## src/rtl/des_key_pkg.sv

```systemverilog
// rtl/des_key_pkg.sv - shared DES key-path constants, tables, state enum and rotate helpers
package des_key_pkg;

  localparam int KEY_W    = 64;
  localparam int CD_W     = 28;
  localparam int PC1_W    = 2 * CD_W;
  localparam int SUBKEY_W = 48;

  localparam logic [3:0] ROUND_LAST = 4'd15;

  typedef enum logic {IDLE, RUN} state_e;

  // Table entries are 1-based source bit numbers, bit 1 = MSB of the source word.
  localparam int PC1_TAB [PC1_W] = '{
    57, 49, 41, 33, 25, 17,  9,
     1, 58, 50, 42, 34, 26, 18,
    10,  2, 59, 51, 43, 35, 27,
    19, 11,  3, 60, 52, 44, 36,
    63, 55, 47, 39, 31, 23, 15,
     7, 62, 54, 46, 38, 30, 22,
    14,  6, 61, 53, 45, 37, 29,
    21, 13,  5, 28, 20, 12,  4
  };

  localparam int PC2_TAB [SUBKEY_W] = '{
    14, 17, 11, 24,  1,  5,
     3, 28, 15,  6, 21, 10,
    23, 19, 12,  4, 26,  8,
    16,  7, 27, 20, 13,  2,
    41, 52, 31, 37, 47, 55,
    30, 40, 51, 45, 33, 48,
    44, 49, 39, 56, 34, 53,
    46, 42, 50, 36, 29, 32
  };

  // Shift amount that produces K(i+1) from the previous C/D pair, encrypt order.
  localparam logic [1:0] SHIFT_TAB [16] = '{
    2'd1, 2'd1, 2'd2, 2'd2, 2'd2, 2'd2, 2'd2, 2'd2,
    2'd1, 2'd2, 2'd2, 2'd2, 2'd2, 2'd2, 2'd2, 2'd1
  };

  function automatic logic [CD_W-1:0] rotl28(input logic [CD_W-1:0] x, input logic [1:0] n);
    return (n == 2'd2) ? {x[CD_W-3:0], x[CD_W-1:CD_W-2]} : {x[CD_W-2:0], x[CD_W-1]};
  endfunction

  function automatic logic [CD_W-1:0] rotr28(input logic [CD_W-1:0] x, input logic [1:0] n);
    return (n == 2'd2) ? {x[1:0], x[CD_W-1:2]} : {x[0], x[CD_W-1:1]};
  endfunction

endpackage

```

## src/rtl/des_key_sched_iter_if.sv

```systemverilog
// rtl/des_key_sched_iter_if.sv - start/load and subkey pull handshake bundle
interface des_key_sched_iter_if import des_key_pkg::*; ();
  logic                start;
  logic [KEY_W-1:0]    key_in;
  logic                decrypt;
  logic                busy;
  logic                key_valid;
  logic                key_ready;
  logic [SUBKEY_W-1:0] subkey;
  logic [3:0]          round;
  logic                last;

  modport master (
    output start, key_in, decrypt, key_ready,
    input  busy, key_valid, subkey, round, last
  );

  modport slave (
    input  start, key_in, decrypt, key_ready,
    output busy, key_valid, subkey, round, last
  );
endinterface

```

## src/rtl/des_pc2.sv

```systemverilog
// rtl/des_pc2.sv - DES permuted choice 2, 56-bit C||D to 48-bit round subkey
module des_pc2 import des_key_pkg::*; (
  input  logic [PC1_W-1:0]    cd_i,
  output logic [SUBKEY_W-1:0] subkey_o
);

  for (genvar j = 0; j < SUBKEY_W; j++) begin : g_pc2
    localparam int SRC = PC1_W - PC2_TAB[j];
    assign subkey_o[SUBKEY_W-1-j] = cd_i[SRC];
  end

  // C/D positions 9,18,22,25,35,38,43,54 are dropped by PC2.
  logic unused_dropped;
  assign unused_dropped = ^{cd_i[47], cd_i[38], cd_i[34], cd_i[31],
                            cd_i[21], cd_i[18], cd_i[13], cd_i[2]};

endmodule

```

## src/rtl/key_pc1.sv

```systemverilog
// rtl/key_pc1.sv - DES permuted choice 1, 64-bit key to 56-bit C||D
module key_pc1 import des_key_pkg::*; (
  input  logic [KEY_W-1:0] key_i,
  output logic [PC1_W-1:0] pc1_o
);

  for (genvar i = 0; i < PC1_W; i++) begin : g_pc1
    localparam int SRC = KEY_W - PC1_TAB[i];
    assign pc1_o[PC1_W-1-i] = key_i[SRC];
  end

  // Parity bits never reach the schedule.
  logic unused_parity;
  assign unused_parity = ^{key_i[56], key_i[48], key_i[40], key_i[32],
                           key_i[24], key_i[16], key_i[8],  key_i[0]};

endmodule

```

## src/rtl/key_split_28.sv

```systemverilog
// rtl/key_split_28.sv - splits the PC1 result into the C and D halves
module key_split_28 import des_key_pkg::*; (
  input  logic [PC1_W-1:0] cd_i,
  output logic [CD_W-1:0]  c_o,
  output logic [CD_W-1:0]  d_o
);

  assign c_o = cd_i[PC1_W-1:CD_W];
  assign d_o = cd_i[CD_W-1:0];

endmodule

```

## src/rtl/des_key_sched_iter.sv

```systemverilog
// rtl/des_key_sched_iter.sv - iterative DES key scheduler, one subkey per valid/ready handshake
module des_key_sched_iter import des_key_pkg::*; (
  input  logic                 clk,
  input  logic                 rst_n,
  des_key_sched_iter_if.slave  bus
);

  logic [PC1_W-1:0]    pc1_w;
  logic [CD_W-1:0]     c_ld, d_ld;
  logic [SUBKEY_W-1:0] pc2_w;

  key_pc1      u_pc1   (.key_i(bus.key_in), .pc1_o(pc1_w));
  key_split_28 u_split (.cd_i(pc1_w), .c_o(c_ld), .d_o(d_ld));

  state_e          state_q, state_d;
  logic [CD_W-1:0] c_q, c_d, d_q, d_d;
  logic [3:0]      round_q, round_d;
  logic            dec_q, dec_d;
  logic            busy_q, busy_d;
  logic            valid_q, valid_d;
  logic            last_q, last_d;
  logic            accept;
  logic [1:0]      shamt;

  assign accept = valid_q & bus.key_ready;

  // Decrypt walks the encrypt table backwards with right rotations.
  assign shamt = dec_q ? SHIFT_TAB[ROUND_LAST - round_q] : SHIFT_TAB[round_q + 4'd1];

  always_comb begin
    state_d = state_q;
    c_d     = c_q;
    d_d     = d_q;
    round_d = round_q;
    dec_d   = dec_q;
    case (state_q)
      IDLE: begin
        if (bus.start) begin
          state_d = RUN;
          dec_d   = bus.decrypt;
          round_d = '0;
          // C16/D16 equal C0/D0, so decrypt loads unrotated to present K16 first.
          c_d     = bus.decrypt ? c_ld : rotl28(c_ld, SHIFT_TAB[0]);
          d_d     = bus.decrypt ? d_ld : rotl28(d_ld, SHIFT_TAB[0]);
        end
      end
      RUN: begin
        if (accept) begin
          if (round_q == ROUND_LAST) begin
            state_d = IDLE;
            c_d     = '0;
            d_d     = '0;
            round_d = '0;
            dec_d   = 1'b0;
          end else begin
            round_d = round_q + 4'd1;
            c_d     = dec_q ? rotr28(c_q, shamt) : rotl28(c_q, shamt);
            d_d     = dec_q ? rotr28(d_q, shamt) : rotl28(d_q, shamt);
          end
        end
      end
      default: state_d = IDLE;
    endcase
    busy_d  = (state_d == RUN);
    valid_d = (state_d == RUN);
    last_d  = (state_d == RUN) && (round_d == ROUND_LAST);
  end

  always_ff @(posedge clk or negedge rst_n) begin
    if (!rst_n) begin
      state_q <= IDLE;
      c_q     <= '0;
      d_q     <= '0;
      round_q <= '0;
      dec_q   <= 1'b0;
      busy_q  <= 1'b0;
      valid_q <= 1'b0;
      last_q  <= 1'b0;
    end else begin
      state_q <= state_d;
      c_q     <= c_d;
      d_q     <= d_d;
      round_q <= round_d;
      dec_q   <= dec_d;
      busy_q  <= busy_d;
      valid_q <= valid_d;
      last_q  <= last_d;
    end
  end

  des_pc2 u_pc2 (.cd_i({c_q, d_q}), .subkey_o(pc2_w));

  assign bus.subkey    = valid_q ? pc2_w : '0;
  assign bus.busy      = busy_q;
  assign bus.key_valid = valid_q;
  assign bus.round     = round_q;
  assign bus.last      = last_q;

endmodule
```

## src/flat_wrapper.sv

```systemverilog
// flat-port wrapper written by rule: the top's interface ports become plain ports
module des_key_sched_iter_flat import des_key_pkg::*;
  (clk, rst_n, bus_start, bus_key_in, bus_decrypt, bus_key_ready, bus_busy, bus_key_valid, bus_subkey, bus_round, bus_last);
  des_key_sched_iter_if bus_i ();
  input  logic clk;
  input  logic rst_n;
  input wire logic [$bits(bus_i.start)-1:0] bus_start;
  input wire logic [$bits(bus_i.key_in)-1:0] bus_key_in;
  input wire logic [$bits(bus_i.decrypt)-1:0] bus_decrypt;
  input wire logic [$bits(bus_i.key_ready)-1:0] bus_key_ready;
  output wire logic [$bits(bus_i.busy)-1:0] bus_busy;
  output wire logic [$bits(bus_i.key_valid)-1:0] bus_key_valid;
  output wire logic [$bits(bus_i.subkey)-1:0] bus_subkey;
  output wire logic [$bits(bus_i.round)-1:0] bus_round;
  output wire logic [$bits(bus_i.last)-1:0] bus_last;
  assign bus_i.start = bus_start;
  assign bus_i.key_in = bus_key_in;
  assign bus_i.decrypt = bus_decrypt;
  assign bus_i.key_ready = bus_key_ready;
  assign bus_busy = bus_i.busy;
  assign bus_key_valid = bus_i.key_valid;
  assign bus_subkey = bus_i.subkey;
  assign bus_round = bus_i.round;
  assign bus_last = bus_i.last;
  des_key_sched_iter u_core (.clk(clk), .rst_n(rst_n), .bus(bus_i));
endmodule
```

## config.mk

```make
export PLATFORM = ihp-sg13g2
export DESIGN_NAME = des_key_sched_iter_flat
export DESIGN_NICKNAME = d
export VERILOG_FILES = /design/src/rtl/des_key_pkg.sv /design/src/rtl/des_key_sched_iter_if.sv /design/src/rtl/des_pc2.sv /design/src/rtl/key_pc1.sv /design/src/rtl/key_split_28.sv /design/src/rtl/des_key_sched_iter.sv /design/src/flat_wrapper.sv
export SDC_FILE = /design/constraint.sdc
export NUM_CORES = 1
export LEC_CHECK = 0
export BUFFER_PORTS_ARGS = -buffer_cell sg13g2_buf_4
export CORE_ASPECT_RATIO = 1.25
export CORE_MARGIN = 24
export CORE_UTILIZATION = 49
export CTS_CLUSTER_SIZE = 7
export DETAILED_ROUTE_END_ITERATION = 8
export PLACE_DENSITY_LB_ADDON = 0.15
export SLEW_MARGIN = 40
export SYNTH_ARGS = -nofsm -noshare
export SYNTH_HDL_FRONTEND = slang
export SYNTH_SLANG_ARGS = --single-unit
```

## constraint.sdc

```tcl
create_clock -name clk -period 1.65 [get_ports clk]
set_input_delay 0.33 -clock clk [delete_from_list [all_inputs] [get_ports clk]]
set_output_delay 0.33 -clock clk [all_outputs]
set_load 0.05 [all_outputs]
```

* Yosys cells after proc, flatten, opt, wreduce, memory -nomap -nowiden *
Memories as Yosys holds them, arrays and structs flattened.
Cells that the tools add are included.

cells by class
  $mul = 0
  bitwise gates (word level) = 4
  eq/ne operators = 6
  $add $sub $neg = 2
  divide/modulo/power cells = 0
  reduce and logical (&&, ||, !) cells = 3
  shift-type cells = 0
  muxes and demuxes = 34
  magnitude comparators = 2

operators by type and width
  cell                 number
  $mux 28              14
  $pmux 28 s2          2
  $mux 48              1
  $mux 4               3
  $ge 5x5->1 const B   2
  $mux 2               5
  $not 4->5            2
  $eq 4x4->1 const B   2
  $pmux 4 s2           1
  $mux 1               6
  $ne 2x2->1 const B   3
  $add 4x1->4 const B  1
  $pmux 1 s2           2
  $sub 4x4->4 const A  1
  $reduce_and 3->1     1
  $eq 2x2->1 const B   1
  $reduce_and 2->1     1
  $and 1x1->1          1
  $logic_and 1x1->1    1
  $not 1->1            1

word-level totals
  bits of input ports = 69
  register bits after elaboration = 63
  output and inout bits = 55
  logic and storage cells = 59
  memory bits (read-only) = 64
  bits in writable memories = 0
  memories kept = 2
  bits in latches = 0

memory list
  memory            depth  bits a word  read ports  clocked after memory_dff  wr ports  line                      text
  (name not given)  16     2            1           0                         0         des_key_sched_iter.sv:28  assign shamt = dec_q ? SHIFT_TAB[ROUND_LAST - round_q] : SHIFT_TAB[round_q + 4'd1];
  (name not given)  16     2            1           0                         0         des_key_sched_iter.sv:28

* Depth between registers and ports, before layout *
Gate-level depths: netlist of run 1.

  depth after elaboration = 12
  depth in mapped cells = 9
  gate-level depth less buffers = 5

* Modules after synthesis *
Synthesis of run 1 repeated with hierarchy kept, for this count alone.

unflattened totals
  cells, all modules = 1272
  area total of the unflattened synthesis = 14983.2 µm²

modules (own cells, without submodules)
  module              area each (µm²)  times used  cells an instance  seq. area each (µm²)
  des_key_sched_iter  13821.9          1           1112               3086.3
  key_pc1             406.4            1           56                 0.0
  key_split_28        406.4            1           56                 0.0
  des_pc2             348.4            1           48                 0.0

* Worst setup path after synthesis of run 1 *
Ideal clock, no wire load.

  path kind = reg-to-output
  from = register, netlist name u_core.state_q
  to = output port bus_subkey[25]
  stages on the path, launching flop included = 5
  path buffers = 3
  data arrival time = 0.965 ns
  data required time = 1.320 ns
  slack = 0.355 ns
  path through = dfrbpq_1 buf_8 buf_2 buf_1 and2_1

RTL lines
  what           line                text
  end, declared  flat_wrapper.sv:13  output wire logic [$bits(bus_i.subkey)-1:0] bus_subkey;

==> results.md, run 1 <==
- The run finished, with violations left.
- The checks that failed: max-fanout violations.
- The number of buffers inserted during clock tree synthesis is 17.
- In this run the worst path has a maximum fanout of 7.
- At the placement stage, the worst setup path has a slack of approximately 0.23 ns.
- The count of filler cells inserted in the layout is ~1900.
- The buffer levels on the longest clock path is 2.
- Detailed placement finished with a half-perimeter wire length of between 30000 and 40000 um.
- The fraction of layout cells with a size suffix above 1 is 0.1274.
- The number of buffers added on ports is between 100 and 150.
- The critical path in this run is classified as reg2out.
- The hold violation total from the final report is 0.
- The H-tree was split into 4 levels.
- The global-route wire length before repair is 65480 um.
- The static leakage is 0.9412 uW.
- Using the TritonRoute via totals, the vias-per-cell ratio works out to about 6.5.
- The final max-slew violation count is 0.
- The primary flip-flop cell chosen by synthesis mapping is sg13g2_dfrbpq_1.
- At the worst endpoint, the required time is roughly 1.3 ns.
- The number of warnings reported in the yosys synthesis log is 1.
- The area growth from synthesis to layout is 12.83%.
- The number of antenna repair diodes is 0.
- The number of nets in the synthesized netlist is around 1500.
- From bottom edge to top edge, the die measures between 200 and 250 um.
- The final routed wirelength across all metal layers is around 42000 um.
- For this block, the initial DRC count from the detailed router was 698.
- Once detail routing completed, the nets flagged for antenna violations numbered 0.
- The number of antenna violations at the first check in global routing is 0.
- Across the placement rows, the number of tap cells is 0.
- The post-synthesis instance area is between 15000 and 20000 sq um.
- After synthesis the netlist holds a flip-flop and latch count of 63.
- The nature of the critical path startpoint is a register.
- The post-layout net count is about 1600.
- The accumulated negative setup slack is 0 ns.
- Of the synthesized area, sequential elements account for 0.1966.
- Data on the critical path arrives at its endpoint at 1.17 ns.
- The number of global-route vias before repair is 10180.
- The number of max-fanout violations in the final report is 1.
- The post-layout minimum cycle time is 1.504 ns.
- The pin count of the biggest net entering global routing is 17.
- The relative max-transition margin is 0.8861.
- The distinct cell type count after synthesis is 29.
- The DRC violation count after routing is 0.
- The starting density of the core is 0.4997.
- The final estimated routing congestion in global placement is about 0.53.
- The clock transition time at the flip-flop clock pins of the worst setup and hold paths is around 0.03 ns.
- At the pin with the least slew margin, the transition time is ~0.29 ns.
- Counting every sink on the clock net gives 63.
- After floorplanning, the core was divided into 52 placement rows.
- The aggregate global-route resource usage is 0.1078.
- Each instance of the synthesized netlist takes up on average ~11 sq um.
- The width of the chip is ~210 um.
- The final setup slack of the worst path is between 0.1 and 0.15 ns.
- Across the run, the number of max-cap violations was 0.
- Setup repair after global routing left no endpoint under its margin.
- The power density over cell area is just over 800 nW/um^2.
- The class of the tightest hold or removal check is in2async.
- The maximum VDD drop is ~0.013 V.
- In the synthesized netlist, the number of instances is 1400.
- In the finished design, the share of the clock period the worst path needs comes to 0.9113.
- STA classifies the critical path endpoint as an output port.
- The clock insertion delay at the later pin of the skew report is 0.31 ns.
- The final-report setup violation count is 0.
- The routed length per placed instance is roughly 27 um.
- The final worst clock skew is between 0.015 and 0.02 ns.
- The floorplan die area is about 52000 sq um.
- The cell at the root of the clock tree is sg13g2_buf_8.
- The region available for standard cell placement spans between 30000 and 40000 sq um.
- The CTS tree is done.
- In this run the count of I/O pins placed on the die edge is 124.
- The total overflow left after global routing is 0.
- The via count is between 10000 and 15000.
- The pre-antenna-repair detailed-routing pass consisted of 4 iterations.
- For this run, the top clock speed supported by timing is about 0.67 GHz.
-- worst max-delay path, stage by stage (launching register included) --
cell and delay, ns:
sg13g2_dfrbpq_1 0.21, sg13g2_buf_1 0.15, sg13g2_buf_4 0.16, sg13g2_buf_1 0.12, sg13g2_and2_1 0.10, sg13g2_buf_4 0.12
-- timing repair --
item	CTS	global route
hold buffers	0	0
endpoints found under the setup margin	14	24
setup buffers	0	0
gates resized for setup	1	4
-- area by class of cell --
class / instances / area (sq um) / share of cell area
inverters: 5 / 27.22 / 0.001536
multi-input cells: 1155 / 10430 / 0.5888
clock buffers: 17 / 749.3 / 0.04230
repair buffers: 329 / 3417 / 0.1929
clock inverters: 1 / 5.443 / 0.0003073
flip-flops and latches: 63 / 3086 / 0.1742
-- Yosys cell counts, types with 14 or more instances --
| master | instances | area (sq um) |
|---|---|---|
| sg13g2_nand2_1 | 31 | 225.0 |
| sg13g2_buf_2 | 65 | 589.7 |
| sg13g2_buf_4 | 14 | 203.2 |
| sg13g2_a21oi_1 | 181 | 1642 |
| sg13g2_nor2_2 | 27 | 293.9 |
| sg13g2_nor2_1 | 221 | 1604 |
| sg13g2_or2_1 | 33 | 299.4 |
| sg13g2_nand3_1 | 63 | 571.5 |
| sg13g2_nand2b_1 | 115 | 1043 |
| sg13g2_and2_1 | 49 | 444.5 |
| sg13g2_nor2b_1 | 86 | 780.2 |
| sg13g2_buf_1 | 70 | 508.0 |
| sg13g2_nand4_1 | 109 | 1187 |
| sg13g2_or3_1 | 31 | 393.7 |
| sg13g2_nor3_1 | 31 | 281.2 |
| sg13g2_buf_8 | 19 | 448.2 |
| sg13g2_o21ai_1 | 168 | 1524 |
| sg13g2_dfrbpq_1 | 63 | 3086 |
-- per-layer routing --
metal / GRT usage / wire length [um]
Metal5: 0 / 44
Metal2: 0.2676 / 20800
Metal4: 0.002616 / 2422
Metal3: 0.1704 / 18710
-- stage by stage --
step	utilization	total power (uW)	hold slack (ns)	area, sq um	instances
after floorplan	-	10700	0.2954	15700	1400
after global placement	0.5394	12480	0.3128	16950	1552
after detailed placement	0.5394	12510	0.3213	16950	1552
after CTS	0.5635	14660	0.2091	17700	1570
after global routing	0.5638	15710	0.1815	17710	1570
final	0.5638	14720	0.2261	17710	1570
-- power breakdown --
group	internal (uW)	switching [uW]	total, uW
clock	1450	613	2070
sequential	2890	650	3540
combinational	3570	5550	9110
-- registers in the layout, summed over array words and instances, names as in the netlist --
register / flops
u_core.bus.last: 1
u_core.bus.round: 4
u_core.c_q: 28
u_core.d_q: 28
u_core.dec_q: 1
u_core.state_q: 1
-- placed cells by master, fill, tap and decap left out, types with 2 or more instances in the layout --
| cell | synthesis | final |
|---|---|---|
| sg13g2_nor2_1 | 221 | 221 |
| sg13g2_inv_1 | 5 | 6 |
| sg13g2_nand2b_1 | 115 | 115 |
| sg13g2_dfrbpq_1 | 63 | 63 |
| sg13g2_or3_1 | 31 | 31 |
| sg13g2_nor2_2 | 27 | 27 |
| sg13g2_buf_8 | 19 | 9 |
| sg13g2_a21oi_1 | 181 | 181 |
| sg13g2_and2_1 | 49 | 49 |
| sg13g2_buf_2 | 65 | 27 |
| sg13g2_nor3_1 | 31 | 31 |
| sg13g2_nor2b_1 | 86 | 86 |
| sg13g2_buf_4 | 14 | 117 |
| sg13g2_o21ai_1 | 168 | 168 |
| sg13g2_nand3_1 | 63 | 63 |
| sg13g2_or2_1 | 33 | 33 |
| sg13g2_buf_16 | 9 | 16 |
| sg13g2_nand2b_2 | 2 | 2 |
| sg13g2_nand2_1 | 31 | 31 |
| sg13g2_buf_1 | 70 | 177 |
| sg13g2_nand4_1 | 109 | 109 |
-- cell families after synthesis --
| group | synth area share |
|---|---|
| AND/OR/NAND/NOR | 0.4589 |
| buffers and inverters | 0.1391 |
| flip-flops | 0.1966 |
| AO/OA/AOI/OAI | 0.2033 |
| XOR/XNOR | 0.0009245 |
| multiplexers | 0.001156 |
-- final timing paths --
check                                          from                   to  slack [ns]  depth (start not counted)
max in group asynchronous                     rst_n        u_core.c_q[5]        0.91                          3
worst min register to register         u_core.dec_q         u_core.dec_q        0.34                          2
worst min-delay path                          rst_n      u_core.bus.last        0.23                          1
worst max-delay path                 u_core.state_q       bus_subkey[22]        0.15                          5
worst max register to register  u_core.bus.round[2]       u_core.d_q[16]        0.17                          8
min in group clk                      bus_key_ready  u_core.bus.round[1]        0.23                          3
(Power assumes the default switching activity.)
==> run 2, diff against run 1 <==
- CTS_BUF_LIST: not set -> sg13g2_buf_8
- HOLD_SLACK_MARGIN: not set -> 0.02
==> run 2 against run 1 <==
The flow still finishes with violations (max-fanout violations). Maximum frequency increased by 0.48%. Sequential power about the same. Register-to-register slack is essentially flat. Worst hold slack gained 0.069 ns. Clock-buffer cell count stayed put. Core utilization down 1.1 points. Critical path depth unchanged. Worst setup slack better by 0.0071 ns. Critical path type unchanged. Largest cell class unchanged.
==> results.md, run 2 (same netlist as run 1, synthesis figures left out) <==
- The run finished, with violations left.
- The checks that failed: max-fanout violations.
- Of the total power, combinational logic draws 0.654.
- The hold violation total from the final report was 0.
- The filler cells instantiated in the layout total around 1900.
- The number of cells on the worst reg-to-reg path is 8.
- The cell repeated most along the worst path is sg13g2_buf_1.
- The worst pin sits at a relative slew slack of 0.8832.
- The total core area is ~31000 sq um.
- Along the worst path, the maximum fanout reaches 7.
- The congestion estimate from routability-driven global placement came to 0.5269.
- The final routed wirelength across all metal layers is 41660 um.
- The number of H-tree levels is 4.
- The dominant delay contributor by cell family on the critical path is buffers and inverters.
- The number of buffers inserted during clock tree synthesis is 17.
- Based on the critical path, the design can be clocked at up to 0.6682 GHz.
- The setup fix buffers added after clock tree synthesis is 0.
- The pre-antenna-repair detailed-routing pass consisted of 5 iterations.
- STA classifies the critical path startpoint as a register.
- The floorplan step defined a die boundary enclosing roughly 52000 sq um.
- The initialized floorplan defines 52 standard-cell rows.
- The clock transition time at the flip-flop clock pins of the worst setup and hold paths is ~0.030 ns.
- The delay contributed by the slowest stage of the critical path is 0.21 ns.
- After the first detailed-routing iteration, the DRC count stood at just over 600.
- The data arrival time of the critical path is around 1.2 ns.
- Counting every sink on the clock net gives 63.
- For the pin with the worst max-slew slack, the measured transition is a little under 0.3 ns.
- The clock passes through at most 2 buffers.
- The tap cell count is 0.
- The global-route wire length before repair is 65040 um.
- The number of buffers added on ports is 115.
- Of the total power, the share spent switching nets is 0.4814.
- Walking the worst path, the cells encountered are buf_1 -> buf_2 -> buf_1 -> and2_1 -> buf_4.
- The number of gates given a new drive strength after cts is 0.
- The area added between synthesis and finish is 10.54%.
- Entering global routing, the biggest net connects 17 pins.
- The cell at the root of the clock tree is sg13g2_buf_8.
- Setup repair after global routing left no endpoint under its margin.
- The post-layout net count is around 1600.
- The final instance count without filler cells is 1570.
- For this design the ratio of total power to cell area is ~800 nW/um^2.
- The DRC violation count after routing is 0.
- The final max-slew violation count is 0.
- By startpoint and endpoint, the worst setup path is classified as reg2out.
- TritonCTS built the clock tree.
- The number of global-route vias before repair is approximately 10000.
- The number of antenna repair diodes is 0.
- After clock tree synthesis, the flow added hold-fix buffers numbering 0.
- The width of the chip is between 200 and 250 um.
- The number of placed instances with taps included is ~1600.
- The number of buffers and inverters on the critical path is 4.
- For this design the static power due to leakage is about 0.95 uW.
- In the final layout, the multi-input gates occupy between 10000 and 15000 sq um.
- The logic depth of the worst path, buffers included is 5.
- The min-delay analysis places its worst path in the category in2async.
- Of the cells placed in the final design, the portion with a size suffix greater than 1 is 0.1255.
- The number of max-fanout violations in the final report came to 1.
- The post-layout minimum cycle time is ~1.5 ns.
- The accumulated negative setup slack is 0 ns.
- The number of antenna violations at the first check in global routing came to 0.
- For the final database, setup skew stands at between 0.006 and 0.007 ns.
- The global-route congestion overflow total is 0.
- The most common library cell in the layout ignoring fill and taps is sg13g2_nor2_1.
- Across the run, the number of max-cap violations was 0.
- In the routed layout, each cell is associated on average with a via count of approximately 6.6.
- The worst-case IR drop observed on VDD is ~0.011 V.
- The estimated wirelength of the detail-placed design is 34140 um.
- For the worst setup path, the data required time is approximately 1.3 ns.
- The kind of capture point of the worst setup path is an output port.
- The net switching power figure is 6688 uW.
- The die boundary height is 248.1 um.
- The count of antenna-violating nets left after detailed routing is 0.
- The clock insertion delay at the later pin of the skew report is 0.24 ns.
- Of the total power, the clock network draws 0.091.
- Dividing the final minimum period by the clock period gives 0.9070.
- Across the whole layout, storage elements account for ~3100 sq um.
- In the layout the commonest cells are sg13g2_nor2_1 (221), sg13g2_a21oi_1 (181), sg13g2_buf_1 (180), sg13g2_o21ai_1 (168), sg13g2_buf_4 (116).
- The share of total power dissipated in sequential elements is 0.255.
- 124 I/O pins were placed.
- The initial utilization of the core area, before any placement, comes to 0.4997.
- The routed length per placed instance is 26.53 um.
- For this run, the total global-route usage over all layers was measured as 0.1071.
- Among all stages on the critical path, the largest delay is contributed by sg13g2_dfrbpq_1.
- Setup violations remaining at the end of the flow were counted as 0.
- The internal power of the cells is 7205 uW.
- The via count is about 10000.
[run 2: cell count changes in the layout (fill, tap and decap cells not counted)]
cell | previous run | this run
sg13g2_buf_16 | 16 | 0
sg13g2_buf_4 | 117 | 116
sg13g2_buf_8 | 9 | 25
sg13g2_buf_2 | 27 | 25
sg13g2_buf_1 | 177 | 180
[run 2: layout make-up]
cell class | count | share of cell area
Clock buffer | 17 | 0.02311
Sequential cell | 63 | 0.1778
Multi-Input combinational cell | 1155 | 0.6009
Clock inverter | 1 | 0.0003136
Timing Repair Buffer | 329 | 0.1962
Inverter | 5 | 0.001568
[run 2: routing by layer]
layer   vias to the layer above  routed length [um]  global-route usage
Metal2                     4723               20420              0.2643
Metal5                        -                   0                   0
Metal4                        0                2593            0.003292
Metal3                      408               18650              0.1700
Metal1                     5175                   -                   -
[run 2: per-stage QoR]
step           setup WS, ns  cell area, sq um  utilization  hold WS (ns)  power (uW)
2_1_floorplan        0.3549             15700            -        0.2954       10700
3_3_place_gp         0.2296             16950       0.5394        0.3128       12480
3_5_place_dp         0.2273             16950       0.5394        0.3213       12510
4_1_cts             0.03241             17350       0.5523        0.2756       13820
5_1_grt             0.02139             17350       0.5524        0.2613       14860
6_report             0.1535             17350       0.5524        0.2951       13890
[run 2: power groups by stage]
stage | sequential, uW | combinational [uW] | clock (uW)
floorplan | 3080 | 7620 | 0
CTS | 3530 | 9010 | 1270
detailed placement | 3550 | 8960 | 0
finish | 3540 | 9090 | 1260
global route | 3630 | 9890 | 1340
global placement | 3550 | 8930 | 0
[run 2: path summary, 6_finish.rpt]
check / startpoint / end / slack (ns)
setup / recovery: u_core.state_q / bus_subkey[33] / 0.15
hold / removal: rst_n / u_core.bus.last / 0.30
setup reg to reg: u_core.bus.round[2] / u_core.d_q[16] / 0.17
hold reg to reg: u_core.dec_q / u_core.dec_q / 0.33
max in group asynchronous: rst_n / u_core.c_q[13] / 0.86
min in group clk: bus_key_ready / u_core.bus.round[1] / 0.30
[run 2: worst register-to-register path: stages, from the launching register on]
cell	delay (ns)
sg13g2_dfrbpq_1	0.27
sg13g2_buf_2	0.16
sg13g2_buf_1	0.18
sg13g2_buf_2	0.15
sg13g2_buf_1	0.16
sg13g2_nor3_1	0.09
sg13g2_o21ai_1	0.10
sg13g2_nand4_1	0.18
sg13g2_nand3_1	0.08
==> run 3, diff against run 2 <==
- BUFFER_PORTS_ARGS: -buffer_cell sg13g2_buf_4 -> -buffer_cell sg13g2_buf_2
- clock period: 1.65 -> 1.54 ns (I/O delays scaled with it)
==> run 3 against run 2 <==
The run still ends with max-fanout violations unresolved. Flip-flop and latch count unchanged. First-iteration DRC count rose by 12%. Register-to-register slack worse by 0.05 ns. Worst hold slack gained 0.022 ns. Non-clock buffer count is 2 higher. Worst setup slack lost 0.038 ns. Clock skew is 0.0010 ns lower. Core utilization down 1.6 points. Combinational power increased by 5.1%. Largest power group unchanged.
==> results.md, run 3 (same netlist as run 1, synthesis figures left out) <==
- The flow ran to the end, but the final reports show violations.
- The final reports fail on max-fanout violations.
- Summed over all layers, the routed wires come to between 40000 and 50000 um.
- In the routed design, unresolved DRC markers number 0.
- The capturing point of the worst reg2reg path is u_core.d_q[26].
- 0 antenna diodes ended up in the layout.
- The number of max-fanout violations in the final report is 1.
- The critical path launch point is u_core.bus.round[2].
- STA classifies the critical path startpoint as a register.
- For the pin with the worst max-slew slack, the measured transition is approximately 0.25 ns.
- The slack of the worst reg-to-reg path is approximately 0.12 ns.
- The final max-slew violation count is 0.
- The library cells used most frequently in the layout, excluding fill and tap cells, are sg13g2_nor2_1 (221), sg13g2_a21oi_1 (181), sg13g2_o21ai_1 (168), sg13g2_buf_2 (157), sg13g2_buf_1 (156).
- The post-layout minimum cycle time is between 1 and 1.5 ns.
- STA puts the critical path data arrival time at approximately 1.5 ns.
- The tap cell count is 0.
- Buffers placed on the I/O ports in this run total about 120.
- The static leakage is around 0.96 uW.
- The first global-routing pass estimated roughly 66000 um of wire.
- The setup fix buffers added after clock tree synthesis is 0.
- The area added between synthesis and finish is 7.385%.
- The total area inside the core boundary comes to about 31000 sq um.
- The number of cells on the worst reg-to-reg path is 8.
- The final estimated routing congestion in global placement is 0.5380.
- For this design, the CTS-stage hold fixing added 0 buffers.
- The CTS tree is done.
- The global-route congestion overflow total is 0.
- The number of global-route vias before repair is ~10000.
- For this block, the initial DRC count from the detailed router was approximately 700.
- Entering global routing, the biggest net connects 17 pins.
- The count of maximum capacitance violations is 0.
- The timing endpoint of the critical path is u_core.d_q[26].
- Timing would allow up to 0.7022 GHz.
- After detailed routing, the number of vias per cell comes to roughly 6.6.
- Measured on the finished design, the core utilization comes to 0.5366.
- The die boundary height is approximately 250 um.
- For this configuration, the core starts out at a cell density of 0.4997.
- The maximum fanout along the worst path is 6.
- For this design the ratio of total power to cell area is around 870 nW/um^2.
- The most common library cell in the layout ignoring fill and taps is sg13g2_nor2_1.
- The maximum VDD drop is between 0.03 and 0.04 V.
- For the final database, setup skew stands at roughly 0.0054 ns.
- The count of boundary I/O pins is about 120.
- The floorplan step set the die width to 208.1 um.
- The routed layout has between 10000 and 15000 vias.
- The type of the setup path with the least slack is reg2reg.
- The number of H-tree levels is 4.
- The buffer levels on the longest clock path is 2.
- The post-layout net count is between 1500 and 2000.
- The number of detailed-route iterations in the first pass is 5.
- The clock insertion delay at the later pin of the skew report is approximately 0.23 ns.
- The hold violation total from the final report is 0.
- The number of rows created at floorplan is 52.
- The estimated wirelength of the detail-placed design is 34210 um.
- Setup repair after global routing left no endpoint under its margin.
- The floorplan step defined a die boundary enclosing between 50000 and 60000 sq um.
- The clock transition time at the flip-flop clock pins of the worst setup and hold paths is ~0.03 ns.
- The tree built by TritonCTS fans out to 63 sinks.
- The tree is rooted in a sg13g2_buf_8.
- Dividing the detail-routed wire length by the instance count gives 26.65 um.
- In this run the critical register-to-register path is launched from u_core.bus.round[2].
- In this run the tightest slew margin relative to its limit is 0.9007.
- The number of buffers inserted during clock tree synthesis is 17.
- STA classifies the critical path endpoint as a register.
- The final-report setup violation count is 0.
- The path class of the tightest hold or removal check is in2reg.
- Across every metal layer, demand over resource in global routing totals 0.1091.
- In the final timing run, aggregate negative setup slack is 0 ns.
- The count of antenna-violating nets left after detailed routing is 0.
- The number of antenna violations at the first check in global routing is 0.
- The share of the clock period used by the worst path after layout is 0.9248.
- The fraction of layout cells with a size suffix above 1 is 0.1425.
- For the worst setup path, the data required time is 1.65 ns.
## run 3: stage by stage
stage	cells	power [uW]	hold WS, ns	setup slack (ns)	area [sq um]
floorplan	1400	11470	0.2954	0.2669	15700
global placement	1553	13160	0.3368	0.1074	16420
detailed placement	1555	13200	0.3517	0.08108	16430
CTS	1572	14580	0.2790	0.002529	16840
global route	1572	15790	0.3058	0.00008704	16860
finish	1572	14690	0.3171	0.1158	16860
## run 3: worst max-delay path, cell delays in order (launching register included)
cell and delay [ns]:
sg13g2_dfrbpq_1 0.24, sg13g2_buf_1 0.20, sg13g2_buf_1 0.18, sg13g2_buf_1 0.17, sg13g2_or3_1 0.14, sg13g2_a21oi_1 0.07, sg13g2_nor2_1 0.07, sg13g2_nand4_1 0.17
sg13g2_nand3_1 0.07
## run 3: timing repair
item,CTS,global route
setup endpoints to repair,9,39
gates cloned,0,0
resized for setup,3,7
## run 3: final cells by class
cell class / count / area [sq um]
Clock buffer: 17 / 401.0
Inverter: 5 / 27.22
Sequential cell: 63 / 3088
Clock inverter: 1 / 5.443
Multi-Input combinational cell: 1155 / 10430
Timing Repair Buffer: 331 / 2908
Fill cell: 2035 / 14560
## run 3: worst min-delay path by stage
stage / slack, ns / start / endpoint / cells past startpoint
after global routing: 0.31 / bus_key_ready / u_core.bus.round[1] / 3
after CTS: 0.28 / bus_key_ready / u_core.bus.round[1] / 3
final: 0.32 / bus_key_ready / u_core.bus.round[1] / 3
after detailed placement: 0.35 / u_core.dec_q / u_core.dec_q / 2
after global placement: 0.34 / u_core.dec_q / u_core.dec_q / 2
after floorplan: 0.30 / u_core.dec_q / u_core.dec_q / 2
## run 3: per-layer routing
metal,GRT usage,up-vias,wire length (um)
Metal1,-,5184,-
Metal2,0.2681,4781,20830
Metal3,0.1748,399,18730
Metal4,0.002532,0,2342
Metal5,0,-,0
## run 3: report_power, final
group / switching [uW] / total [uW] / internal [uW]
registers: 709 / 3810 / 3100
logic: 5940 / 9550 / 3610
clock network: 521 / 1330 / 804
total: 7170 / 14700 / 7520
